==> config.mk <==
export PLATFORM = ihp-sg13g2
export DESIGN_NAME = tim_apb_ctrl
export DESIGN_NICKNAME = d
export VERILOG_FILES = /design/src/rtl/tim_apb_ctrl.sv
export SDC_FILE = /design/constraint.sdc
export NUM_CORES = 1
export LEC_CHECK = 0
export ABC_AREA = 1
export BUFFER_PORTS_ARGS = -buffer_cell sg13g2_buf_4
export CORE_ASPECT_RATIO = 0.5
export CORE_MARGIN = 35
export CORE_UTILIZATION = 30
export DETAILED_ROUTE_END_ITERATION = 10
export PLACE_DENSITY = 0.66
export SYNTH_ARGS = -nofsm -noshare
export SYNTH_HDL_FRONTEND = slang
export SYNTH_SLANG_ARGS = --single-unit
==> constraint.sdc <==
create_clock -name sys_clk -period 1.96 [get_ports sys_clk]
set_input_delay 0.49 -clock sys_clk [delete_from_list [all_inputs] [get_ports sys_clk]]
set_output_delay 0.49 -clock sys_clk [all_outputs]
set_load 0.02 [all_outputs]
==> src/rtl/tim_apb_ctrl.sv <==
// APB slave front-end: turns APB setup/access phases into one-cycle register-block strobes.
// Latency: pready in the 2nd cycle of a transfer plus WAIT_CYCLES wait states.
// Backpressure: pready held low for WAIT_CYCLES; psel/penable drop during WAIT aborts the transfer.
// Optional: define TIM_APB_ADDR_CHECK_EN to reject misaligned or out-of-range (>0x01C) addresses with pslverr.
module tim_apb_ctrl #(
  parameter int WAIT_CYCLES = 0
) (
  input  logic        sys_clk,
  input  logic        sys_rst,
  input  logic        tim_psel,
  input  logic        tim_penable,
  input  logic        tim_pwrite,
  input  logic [11:0] tim_paddr,
  input  logic [31:0] tim_pwdata,
  input  logic [3:0]  tim_pstrb,
  output logic        tim_pready,
  output logic        tim_pslverr,
  output logic [31:0] tim_prdata,
  output logic        wr_en,
  output logic        rd_en,
  output logic [11:0] reg_paddr,
  output logic [31:0] reg_pwdata,
  output logic [3:0]  reg_pstrb,
  input  logic [31:0] reg_prdata,
  input  logic        reg_error_flag
);

  typedef enum logic [1:0] {
    IDLE   = 2'd0,
    WAIT   = 2'd1,
    ACCESS = 2'd2
  } state_t;

  localparam logic [3:0] LP_WAIT = 4'(WAIT_CYCLES);

  state_t      r_state;
  state_t      w_state_nxt;
  logic [3:0]  r_wait_cnt;
  logic [11:0] r_paddr;
  logic [31:0] r_pwdata;
  logic [3:0]  r_pstrb;
  logic        r_write;
  logic        w_setup;
  logic        w_addr_err;

  // A setup phase is psel without penable; penable alone never starts a transfer.
  assign w_setup = tim_psel & ~tim_penable;

`ifdef TIM_APB_ADDR_CHECK_EN
  // Only word-aligned addresses inside the 8-register window are accepted.
  assign w_addr_err = (r_paddr[1:0] != 2'b00) || (r_paddr > 12'h01C);
`else
  assign w_addr_err = 1'b0;
`endif

  assign reg_paddr  = r_paddr;
  assign reg_pwdata = r_pwdata;
  assign reg_pstrb  = r_pstrb;

  // FSM state register.
  always_ff @(posedge sys_clk or posedge sys_rst) begin
    if (sys_rst) begin
      r_state <= IDLE;
    end else begin
      r_state <= w_state_nxt;
    end
  end

  // Next-state and outputs; all outputs decode from the registered state so reset clears them at once.
  always_comb begin
    w_state_nxt = r_state;
    tim_pready  = 1'b0;
    tim_pslverr = 1'b0;
    tim_prdata  = 32'h0;
    wr_en       = 1'b0;
    rd_en       = 1'b0;
    case (r_state)
      IDLE: begin
        if (w_setup) begin
          w_state_nxt = (WAIT_CYCLES > 0) ? WAIT : ACCESS;
        end
      end
      WAIT: begin
        if (!tim_psel || !tim_penable) begin
          w_state_nxt = IDLE;
        end else if (r_wait_cnt <= 4'd1) begin
          w_state_nxt = ACCESS;
        end
      end
      ACCESS: begin
        tim_pready  = 1'b1;
        w_state_nxt = IDLE;
        if (w_addr_err) begin
          tim_pslverr = 1'b1;
        end else if (r_write) begin
          wr_en       = 1'b1;
          tim_pslverr = reg_error_flag;
        end else begin
          rd_en       = 1'b1;
          tim_prdata  = reg_prdata;
        end
      end
      default: begin
        w_state_nxt = IDLE;
      end
    endcase
  end

  // Wait-state counter: loaded at setup, counts down while waiting.
  always_ff @(posedge sys_clk or posedge sys_rst) begin
    if (sys_rst) begin
      r_wait_cnt <= 4'd0;
    end else if (r_state == IDLE && w_setup) begin
      r_wait_cnt <= LP_WAIT;
    end else if (r_state == WAIT && r_wait_cnt != 4'd0) begin
      r_wait_cnt <= r_wait_cnt - 4'd1;
    end
  end

  // Transfer attributes are captured at setup and held until the next setup.
  always_ff @(posedge sys_clk or posedge sys_rst) begin
    if (sys_rst) begin
      r_paddr  <= 12'h0;
      r_pwdata <= 32'h0;
      r_pstrb  <= 4'h0;
      r_write  <= 1'b0;
    end else if (r_state == IDLE && w_setup) begin
      r_paddr  <= tim_paddr;
      r_pwdata <= tim_pwdata;
      r_pstrb  <= tim_pstrb;
      r_write  <= tim_pwrite;
    end
  end

endmodule

==> flow_summary.rst, run 1 <==
.. list-table::
   :header-rows: 1

   * - Metric
     - Value
   * - Maximum vdd ir drop
     - between 2 and 3 mV
   * - Final weighted congestion of routability-driven global placement
     - between 0.6 and 0.7
   * - Class of the worst hold path
     - register to register
   * - Total congestion overflow after global routing
     - 0
   * - Clock slew at the register clock pins of the worst setup and hold paths
     - ~30 ps
   * - Number of warnings issued by yosys
     - 1
   * - Reported leakage power
     - 447 nW
   * - Upper clock frequency limit
     - between 0.5 and 0.6 GHz
   * - CP dominant cell by count
     - buf_1
   * - Max-fanout violation count
     - 0
   * - Max-cap violations
     - 0
   * - DR vias
     - roughly 2300
   * - Maximum number of pins on one net before global-route repair
     - 9
   * - Highest net fanout along the worst path
     - 8
   * - Final-report setup violation count
     - 0
   * - Wire length on Metal2
     - ~9400 µm
   * - Worst path bufs/invs
     - 5
   * - Clock tree from TritonCTS
     - done
   * - Final instance area
     - 0.00694 mm²
   * - Count of cell types in the netlist
     - 12
   * - Cell type contributing the most total cell area after synthesis
     - dfrbpq_1
   * - CTS max path bufs
     - 2
   * - Cell with the largest stage delay on the worst path
     - dfrbpq_1
   * - Period minus WS final
     - 1680 ps
   * - Filler cells
     - about 770
   * - First-pass GRT wire length
     - around 21000 µm
   * - Slew at the pin with the worst max-slew slack
     - between 200 and 300 ps
   * - Post_cts resized
     - 0
   * - # DRC
     - 0
   * - CP Data Required Time
     - 1470 ps
   * - Area enclosed by the die boundary
     - 0.0363 mm²
   * - Setup repair after global routing missed its margin
     - false
   * - First-iteration detailed-routing DRC count
     - 135
   * - Crit end category
     - primary output
   * - Number of tapcells
     - 0
   * - Detailed Place HPWL
     - ~14000 µm
   * - Final number of hold-violating endpoints
     - 0
   * - Vertical die dimension
     - approximately 150 µm
   * - Number of antenna violations at the first check in global routing
     - 0
   * - Slew Viols, Final
     - 0
   * - Delay of the slowest critical-path stage
     - between 200 and 250 ps
   * - Total negative setup slack
     - 0 ps
   * - Remaining number of nets flagged by the antenna check after routing
     - 0
   * - Global router's overall resource usage
     - 0.0540
   * - Average wire per cell in the routed design
     - approximately 33 µm
   * - Sequential share of the synthesized area
     - 0.588
   * - Result of the run
     - completed
   * - Number of optimization iterations in the first detailed-route pass
     - 4
   * - P per Cell Area
     - between 400 and 500 mW/mm²
   * - I/O pin count
     - 170
   * - Most common cell in the synthesized netlist
     - nand2_1
   * - Data arrival time of the critical path
     - between 1000 and 1500 ps
   * - Number of buffers added on ports
     - about 170
   * - Worst setup path category
     - register to primary output
   * - Most frequent cells after synthesis
     - 99 x nand2_1, 50 x dfrbpq_1, 50 x nand3_1, 33 x nor2b_1, 10 x buf_2
   * - DP Area
     - roughly 0.0067 mm²
   * - CTS root buffer
     - buf_8
   * - Antenna diode count
     - 0
   * - Post-Syn Area per Cell
     - 16.0 µm²
   * - Level count of the clock H-tree
     - 3
   * - Detailed Route WL
     - 15300 µm
   * - Metal3 wirelength from detailed routing
     - between 5000 and 6000 µm
   * - Routed wire length on Metal4
     - ~240 µm
   * - CP startpoint kind
     - register
   * - Placement Rows
     - 21
   * - Source-to-sink clock delay at the later pin of the worst-skew pair
     - ~170 ps
   * - CTS Hold Buffers Added
     - 0
   * - Layout area overhead
     - 66.8%
   * - Leading register cell type out of synthesis
     - dfrbpq_1
   * - Fraction of synthesized cell area taken by the top area cell type
     - 0.588
   * - Clock buffers created by TritonCTS
     - 9
   * - Area inside the core boundary
     - about 0.013 mm²
   * - Net count of the mapped netlist
     - between 300 and 400
   * - Worst slew margin relative to its limit
     - 0.891
   * - Worst setup skew after layout
     - 0.979 ps
   * - Total Power Consumption
     - 0.00280 W
   * - Vias per cell
     - between 5 and 6
   * - Worst path top cell family by delay
     - buffers and inverters
   * - Die boundary width
     - 237 µm
   * - #FFs+latches synth
     - 50
   * - CTS sink count
     - 50
   * - Crit path cell chain
     - inv_4, nor2_1, inv_1, buf_1, buf_1, nor2b_1, buf_4
   * - Synthesized area
     - approximately 0.0042 mm²
   * - Vias in the first global route
     - 2437
   * - Final period util
     - 0.859
   * - Starting utilization of the core area
     - 0.316
   * - Count of buffers added by post-CTS timing repair for setup
     - 0
   * - Net total in the final layout
     - about 540
   * - Synth Instances
     - between 200 and 300
   * - Cell types occupying the most area after synthesis
     - dfrbpq_1 59%, nand2_1 17%, nand3_1 11%, nor2b_1 7.2%, buf_2 2.2%
   * - Fraction of layout cells with a size suffix above 1
     - 0.400
-- stage by stage --
stage | hold WS, ps | utilization | setup WS (ps) | cells
6_report | 287 | 0.527 | 276 | 460
4_1_cts | 293 | 0.527 | 231 | 460
3_3_place_gp | 278 | 0.508 | 471 | 445
5_1_grt | 302 | 0.527 | 128 | 460
3_5_place_dp | 282 | 0.508 | 422 | 445
2_1_floorplan | 277 | - | 388 | 260
-- cells by family after synthesis --
kind of cell | synth area share
AND/OR/NAND/NOR | 0.358
buffers and inverters | 0.0536
flip-flops | 0.588
-- path summary, 6_finish.rpt --
check / start / to / slack (ps) / depth (start not counted)
worst max-delay path: r_state[1] / tim_prdata[10] / 280 / 7
worst min-delay path: reg_pstrb[2] / reg_pstrb[2] / 290 / 2
worst max register to register: r_state[1] / reg_pstrb[3] / 900 / 6
worst min register to register: reg_pstrb[2] / reg_pstrb[2] / 290 / 2
max in group asynchronous: sys_rst / reg_pwdata[26] / 890 / 4
min in group asynchronous: sys_rst / reg_pwdata[14] / 590 / 2
-- routing by layer --
layer	up-vias	part of all wire	GRT usage
Metal1	1259	-	-
Metal2	1036	0.61	0.150
Metal3	20	0.37	0.0736
Metal4	0	0.016	0
Metal5	-	0	0
-- cell type report --
| class | instances | area [µm²] | area share |
|---|---|---|---|
| Sequential cell | 50 | 2450 | 0.353 |
| Multi-Input combinational cell | 184 | 1490 | 0.215 |
| Clock buffer | 9 | 212 | 0.0306 |
| Clock inverter | 6 | 32.7 | 0.00470 |
| Inverter | 7 | 43.5 | 0.00627 |
| Timing Repair Buffer | 204 | 2710 | 0.391 |
-- layout by cell type (no fill, tap or decap) --
master / count
inv_4: 1
buf_8: 9
nand3_1: 50
dfrbpq_1: 50
nor2_2: 1
nor2_1: 1
buf_2: 4
inv_1: 12
nor2b_1: 33
buf_1: 31
nand2_1: 99
buf_4: 169
-- registers in the layout, summed over array words and instances (netlist names) --
register / flops
r_write: 1
r_state: 1
reg_pwdata: 32
reg_paddr: 12
reg_pstrb: 4
-- report_power, final --
group	total [W]	switching [W]	internal, W
Combinational	0.000592	0.000284	0.000308
Clock	0.000590	0.000243	0.000347
Sequential	0.00161	0.0000534	0.00156
-- worst register-to-register path: stages, from the launching register on --
cell	delay [ps]
dfrbpq_1	200
inv_4	50
nand3_1	240
buf_1	200
buf_2	150
nand2_1	60
nand2_1	40
No activity file was read; power rests on OpenSTA's default activity.
==> run 2: changes to the inputs <==
Settings changed: ABC_CLOCK_PERIOD_IN_PS from default to 1960, RECOVER_POWER from default to 25.
==> run 2 against run 1 <==
  * Sequential share of layout area up 0.96 points
  * First-iteration DRC count down 9.6%
  * Largest cell class unchanged
  * Flip-flop and latch count unchanged
  * Register-to-register slack about the same
  * Via count down 0.26%
  * Critical path type unchanged
==> flow_summary.rst, run 2 (synthesis results as in run 1) <==
.. list-table::
   :header-rows: 1

   * - Metric
     - Value
   * - CTS max path bufs
     - 2
   * - Antenna diode count
     - 0
   * - Clock tree from TritonCTS
     - done
   * - CP startpoint kind
     - register
   * - Number of instances in the placed design
     - 445
   * - Final-report setup violation count
     - 0
   * - Area enclosed by the die boundary
     - about 0.036 mm²
   * - Maximum number of pins on one net before global-route repair
     - 9
   * - Worst setup skew after layout
     - around 1.3 ps
   * - Filler cells
     - approximately 790
   * - CTS Hold Buffers Added
     - 0
   * - Data arrival time of the critical path
     - around 1200 ps
   * - Worst path top cell family by delay
     - buffers and inverters
   * - Net total in the final layout
     - 542
   * - Starting utilization of the core area
     - 0.316
   * - Setup repair after global routing missed its margin
     - false
   * - Fraction of layout cells with a size suffix above 1
     - 0.341
   * - Top library cells by usage in the layout, fill and taps aside
     - 143 x buf_4, 99 x nand2_1, 57 x buf_1
   * - Final period util
     - 0.859
   * - Leading cell type in the layout, fill and taps excluded
     - buf_4
   * - First-iteration detailed-routing DRC count
     - 122
   * - Placement Rows
     - 21
   * - Total Power Consumption
     - ~0.0027 W
   * - Worst path bufs/invs
     - 5
   * - Crit end category
     - primary output
   * - Upper clock frequency limit
     - 0.594 GHz
   * - Post-Layout Cell Count
     - 460
   * - Final weighted congestion of routability-driven global placement
     - between 0.6 and 0.7
   * - I/O pin count
     - 170
   * - Number of antenna violations at the first check in global routing
     - 0
   * - Average wire per cell in the routed design
     - between 30 and 40 µm
   * - Number of tapcells
     - 0
   * - Number of optimization iterations in the first detailed-route pass
     - 4
   * - Worst slew margin relative to its limit
     - 0.891
   * - Layout area overhead
     - 62.4%
   * - Result of the run
     - completed
   * - Pre-CTS setup slack
     - 422 ps
   * - Smallest setup slack after layout
     - between 200 and 300 ps
   * - CTS root buffer
     - buf_8
   * - Global router's overall resource usage
     - 0.0540
   * - Clock slew at the register clock pins of the worst setup and hold paths
     - around 30 ps
   * - Max-fanout violation count
     - 0
   * - CP Data Required Time
     - approximately 1500 ps
   * - Number of buffers added on ports
     - 169
   * - Detailed Route WL
     - about 15000 µm
   * - # DRC
     - 0
   * - Total negative setup slack
     - 0 ps
   * - Level count of the clock H-tree
     - 3
   * - Total congestion overflow after global routing
     - 0
   * - Worst setup path category
     - register to primary output
   * - End-of-flow core utilization
     - 0.513
   * - First-pass GRT wire length
     - between 20000 and 25000 µm
   * - Cell with the largest stage delay on the worst path
     - dfrbpq_1
   * - Vertical die dimension
     - approximately 150 µm
   * - Vias per cell
     - roughly 5.0
   * - P per Cell Area
     - ~410 mW/mm²
   * - Post_cts resized
     - 0
   * - Highest net fanout along the worst path
     - 8
   * - Flip-flop count of the largest register, all copies and words added
     - 32
   * - Maximum vdd ir drop
     - between 2 and 3 mV
   * - Period minus WS final
     - around 1700 ps
   * - Source-to-sink clock delay at the later pin of the worst-skew pair
     - between 150 and 200 ps
   * - Vias in the first global route
     - 2437
   * - Die boundary width
     - roughly 240 µm
   * - Max-cap violations
     - 0
   * - Clock buffers created by TritonCTS
     - 9
   * - Slew at the pin with the worst max-slew slack
     - roughly 270 ps
   * - Remaining number of nets flagged by the antenna check after routing
     - 0
   * - Slew Viols, Final
     - 0
   * - Class of the worst hold path
     - register to register
   * - DR vias
     - 2309
   * - Detailed Place HPWL
     - ~14000 µm
   * - Area inside the core boundary
     - roughly 0.013 mm²
   * - CTS sink count
     - 50
   * - Count of buffers added by post-CTS timing repair for setup
     - 0
   * - CP dominant cell by count
     - buf_1
   * - Reported leakage power
     - between 400 and 500 nW
   * - Crit path cell chain
     - inv_4, nor2_1, inv_1, buf_1, buf_1, nor2b_1, buf_4
   * - Final number of hold-violating endpoints
     - 0
   * - Delay of the slowest critical-path stage
     - around 210 ps
run 2: changes by cell type in the layout (fill, tap and decap cells not counted), sizes merged:
cell         previous run  this run
buf                   213       212
dlygate4sd2             0         1
run 2: cell type report:
| cell class | count | area [µm²] | area share |
|---|---|---|---|
| clock inverter | 6 | 32.7 | 0.00483 |
| sequential | 50 | 2450 | 0.362 |
| timing repair buffer | 204 | 2530 | 0.374 |
| inverter | 7 | 43.5 | 0.00644 |
| clock buffer | 9 | 212 | 0.0314 |
| multi-input combinational | 184 | 1490 | 0.220 |
run 2: path summary, 6_finish.rpt:
kind / start / endpoint / slack, ps / cells past startpoint
min in group asynchronous: sys_rst / reg_pwdata[14] / 730 / 2
max in group asynchronous: sys_rst / reg_pwdata[26] / 670 / 4
worst min-delay path: reg_pstrb[2] / reg_pstrb[2] / 280 / 2
worst max register to register: r_state[1] / reg_pstrb[3] / 900 / 6
worst min register to register: reg_pstrb[2] / reg_pstrb[2] / 280 / 2
worst max-delay path: r_state[1] / tim_prdata[10] / 280 / 7
run 2: report_power, final:
group	switching, W	internal [W]	total (W)
Clock	0.000243	0.000347	0.000590
Combinational	0.000284	0.000261	0.000545
Sequential	0.0000490	0.00156	0.00161
run 2: worst min-delay path, cell delays in order (launching register included):
cell	delay, ps
dfrbpq_1	170
nand2_1	40
nand2_1	40
run 2: per-stage QoR:
stage               instance area (µm²)  hold WS, ps
floorplan                          4160          277
global placement                   6700          278
detailed placement                 6700          282
CTS                                6940          293
global route                       6760          296
finish                             6760          282
run 2: per-layer routing:
layer   part of all wire  wire length [µm]  global-route usage
Metal2              0.62              9510               0.150
Metal3              0.37              5710              0.0736
Metal5                 0                 0                   0
Metal4            0.0057                88                   0
==> run 3: changes to the inputs <==
Settings changed: ABC_CLOCK_PERIOD_IN_PS 1960 to 1350, PLACE_DENSITY 0.66 to 0.69.
Clock period 1.96 ns to 1.35 ns, I/O delays scaled along.
==> run 3 against run 2 <==
  * Non-clock buffer count is 8 higher
  * Clock power is 47% higher
  * Sequential share of layout area is 1.3 points lower
  * Design area is 3.8% higher
  * Critical path depth is 1 lower
  * Sequential power is 45% higher
  * Flip-flop and latch count stayed put
  * Register-to-register slack worse by 560 ps
  * First-iteration DRC count is 29% higher
  * Critical path type unchanged
  * Total power is 48% higher
==> flow_summary.rst, run 3 (synthesis results as in run 1) <==
.. list-table::
   :header-rows: 1

   * - Metric
     - Value
   * - Worst setup skew after layout
     - roughly 1.8 ps
   * - Worst Hold Depth
     - 2
   * - Start point of the worst min-delay path
     - reg_paddr[11]
   * - Setup repair after global routing missed its margin
     - false
   * - Worst setup path category
     - register to primary output
   * - First element of the critical path
     - r_state[1]
   * - Remaining number of nets flagged by the antenna check after routing
     - 0
   * - DR vias
     - ~2300
   * - End-of-flow core utilization
     - 0.532
   * - Placement Rows
     - 21
   * - Final period util
     - 0.912
   * - Detailed Place HPWL
     - 13600 µm
   * - CP startpoint kind
     - register
   * - Data arrival time of the critical path
     - approximately 900 ps
   * - Result of the run
     - completed
   * - Final weighted congestion of routability-driven global placement
     - 0.588
   * - Reg-to-reg critical path startpoint
     - r_state[1]
   * - Reported leakage power
     - 444 nW
   * - CTS sink count
     - 50
   * - Number of tapcells
     - 0
   * - Average wire per cell in the routed design
     - 32.4 µm
   * - Flip-flop count of the largest register, all copies and words added
     - 32
   * - Source-to-sink clock delay at the later pin of the worst-skew pair
     - roughly 170 ps
   * - Max-fanout violation count
     - 0
   * - Smallest setup slack after layout
     - approximately 120 ps
   * - Area enclosed by the die boundary
     - between 0.03 and 0.04 mm²
   * - Vias in the first global route
     - 2474
   * - Total congestion overflow after global routing
     - 0
   * - Sequential cell fraction of total power
     - 0.576
   * - Level count of the clock H-tree
     - 3
   * - Total negative setup slack
     - 0 ps
   * - Top library cells by usage in the layout, fill and taps aside
     - 167 x buf_4, 99 x nand2_1, 50 x nand3_1
   * - Starting utilization of the core area
     - 0.316
   * - Switching Share
     - 0.208
   * - CTS root buffer
     - buf_8
   * - Leading cell type in the layout, fill and taps excluded
     - buf_4
   * - Highest net fanout along the worst path
     - 8
   * - Final number of hold-violating endpoints
     - 0
   * - Clock group share of total power
     - 0.214
   * - Number of buffers added on ports
     - around 170
   * - Crit end category
     - primary output
   * - Max-cap violations
     - 0
   * - Slew at the pin with the worst max-slew slack
     - ~220 ps
   * - I/O pin count
     - 170
   * - Clock slew at the register clock pins of the worst setup and hold paths
     - approximately 30 ps
   * - Filler cells
     - between 700 and 800
   * - # DRC
     - 0
   * - Final-report setup violation count
     - 0
   * - Maximum vdd ir drop
     - between 15 and 20 mV
   * - Net total in the final layout
     - between 500 and 600
   * - Maximum number of pins on one net before global-route repair
     - 9
   * - Hold WS
     - around 280 ps
   * - Sequential Area
     - roughly 0.0025 mm²
   * - Class of the worst hold path
     - register to register
   * - Upper clock frequency limit
     - 0.813 GHz
   * - Pre-CTS setup slack
     - roughly 130 ps
   * - Die boundary width
     - about 240 µm
   * - Combinational share of power
     - 0.210
   * - Switching power of the nets
     - about 0.00085 W
   * - Total area of multi-input combinational cells
     - 0.00149 mm²
   * - Area inside the core boundary
     - about 0.013 mm²
   * - First-pass GRT wire length
     - 20900 µm
   * - Slew Viols, Final
     - 0
   * - Worst r2r path cells
     - 6
   * - Worst slew margin relative to its limit
     - 0.912
   * - Vias per cell
     - around 5
   * - Clock buffers created by TritonCTS
     - 9
   * - Global router's overall resource usage
     - 0.0541
   * - Period minus WS final
     - 1230 ps
   * - Fraction of layout cells with a size suffix above 1
     - 0.400
   * - CP Data Required Time
     - 1010 ps
   * - First-iteration detailed-routing DRC count
     - approximately 160
   * - Number of optimization iterations in the first detailed-route pass
     - 4
   * - P per Cell Area
     - about 580 mW/mm²
   * - Clock tree from TritonCTS
     - done
   * - Vertical die dimension
     - roughly 150 µm
   * - Detailed Route WL
     - 15200 µm
   * - Cell-internal power
     - 0.00322 W
   * - CTS max path bufs
     - 2
   * - Layout area overhead
     - 68.6%
   * - Antenna diode count
     - 0
   * - Number of antenna violations at the first check in global routing
     - 0
run 3: cell types whose count changed in the layout (fill, tap and decap cells not counted):
cell      change
inv_1         -1
nor2_1        -1
buf_1        -19
dfrbpq_2      +1
buf_4        +24
buf_2         +2
inv_2         +1
dfrbpq_1      -1
nor2_2        +1
buf_8         +1
run 3: worst max-delay path, cell delays in order (launching register included):
cell      delay (ps)
dfrbpq_2         210
inv_4             40
nor2_2            70
inv_2             70
buf_2            120
nor2b_1           80
buf_4            120
run 3: worst paths after layout:
check	to	slack, ps
min in group asynchronous	reg_paddr[0]	650
min reg2reg	reg_paddr[11]	280
min	reg_paddr[11]	280
max reg2reg	reg_pwdata[4]	340
max in group asynchronous	reg_pwdata[7]	180
max	tim_prdata[0]	120
run 3: per-stage QoR:
stage | total power, W | cell area [µm²] | std cells
after floorplan | 0.00268 | 4160 | 260
after global placement | 0.00324 | 6790 | 453
after detailed placement | 0.00324 | 6790 | 453
after CTS | 0.00412 | 7040 | 468
after global routing | 0.00423 | 7020 | 468
final | 0.00407 | 7020 | 468
run 3: what timing repair did:
item                                    in CTS  in global routing
hold endpoints to repair                     0                  0
setup buffers                                0                  0
resized for setup                            3                  2
endpoints found under the setup margin      22                 28
hold buffers                                 0                  0
pin swaps                                    0                  0
run 3: power groups by stage:
stage | Sequential, W | Clock [W] | Combinational, W
global route | 0.00236 | 0.000938 | 0.000932
detailed placement | 0.00236 | 0 | 0.000884
global placement | 0.00236 | 0 | 0.000882
floorplan | 0.00246 | 0 | 0.000216
CTS | 0.00235 | 0.000888 | 0.000887
finish | 0.00234 | 0.000869 | 0.000856
run 3: cell type report:
class / count / share of cell area
multi-input combinational: 184 / 0.213
inverter: 7 / 0.00646
clock buffer: 9 / 0.0302
sequential: 50 / 0.349
timing repair buffer: 212 / 0.397
clock inverter: 6 / 0.00465
run 3: layer usage:
metal   track usage  routed length, µm  vias to the layer above
Metal1            -                  -                     1277
Metal2        0.154               9440                      992
Metal3       0.0706               5420                       14
Metal4            0                301                        0
Metal5            0                  0                        -
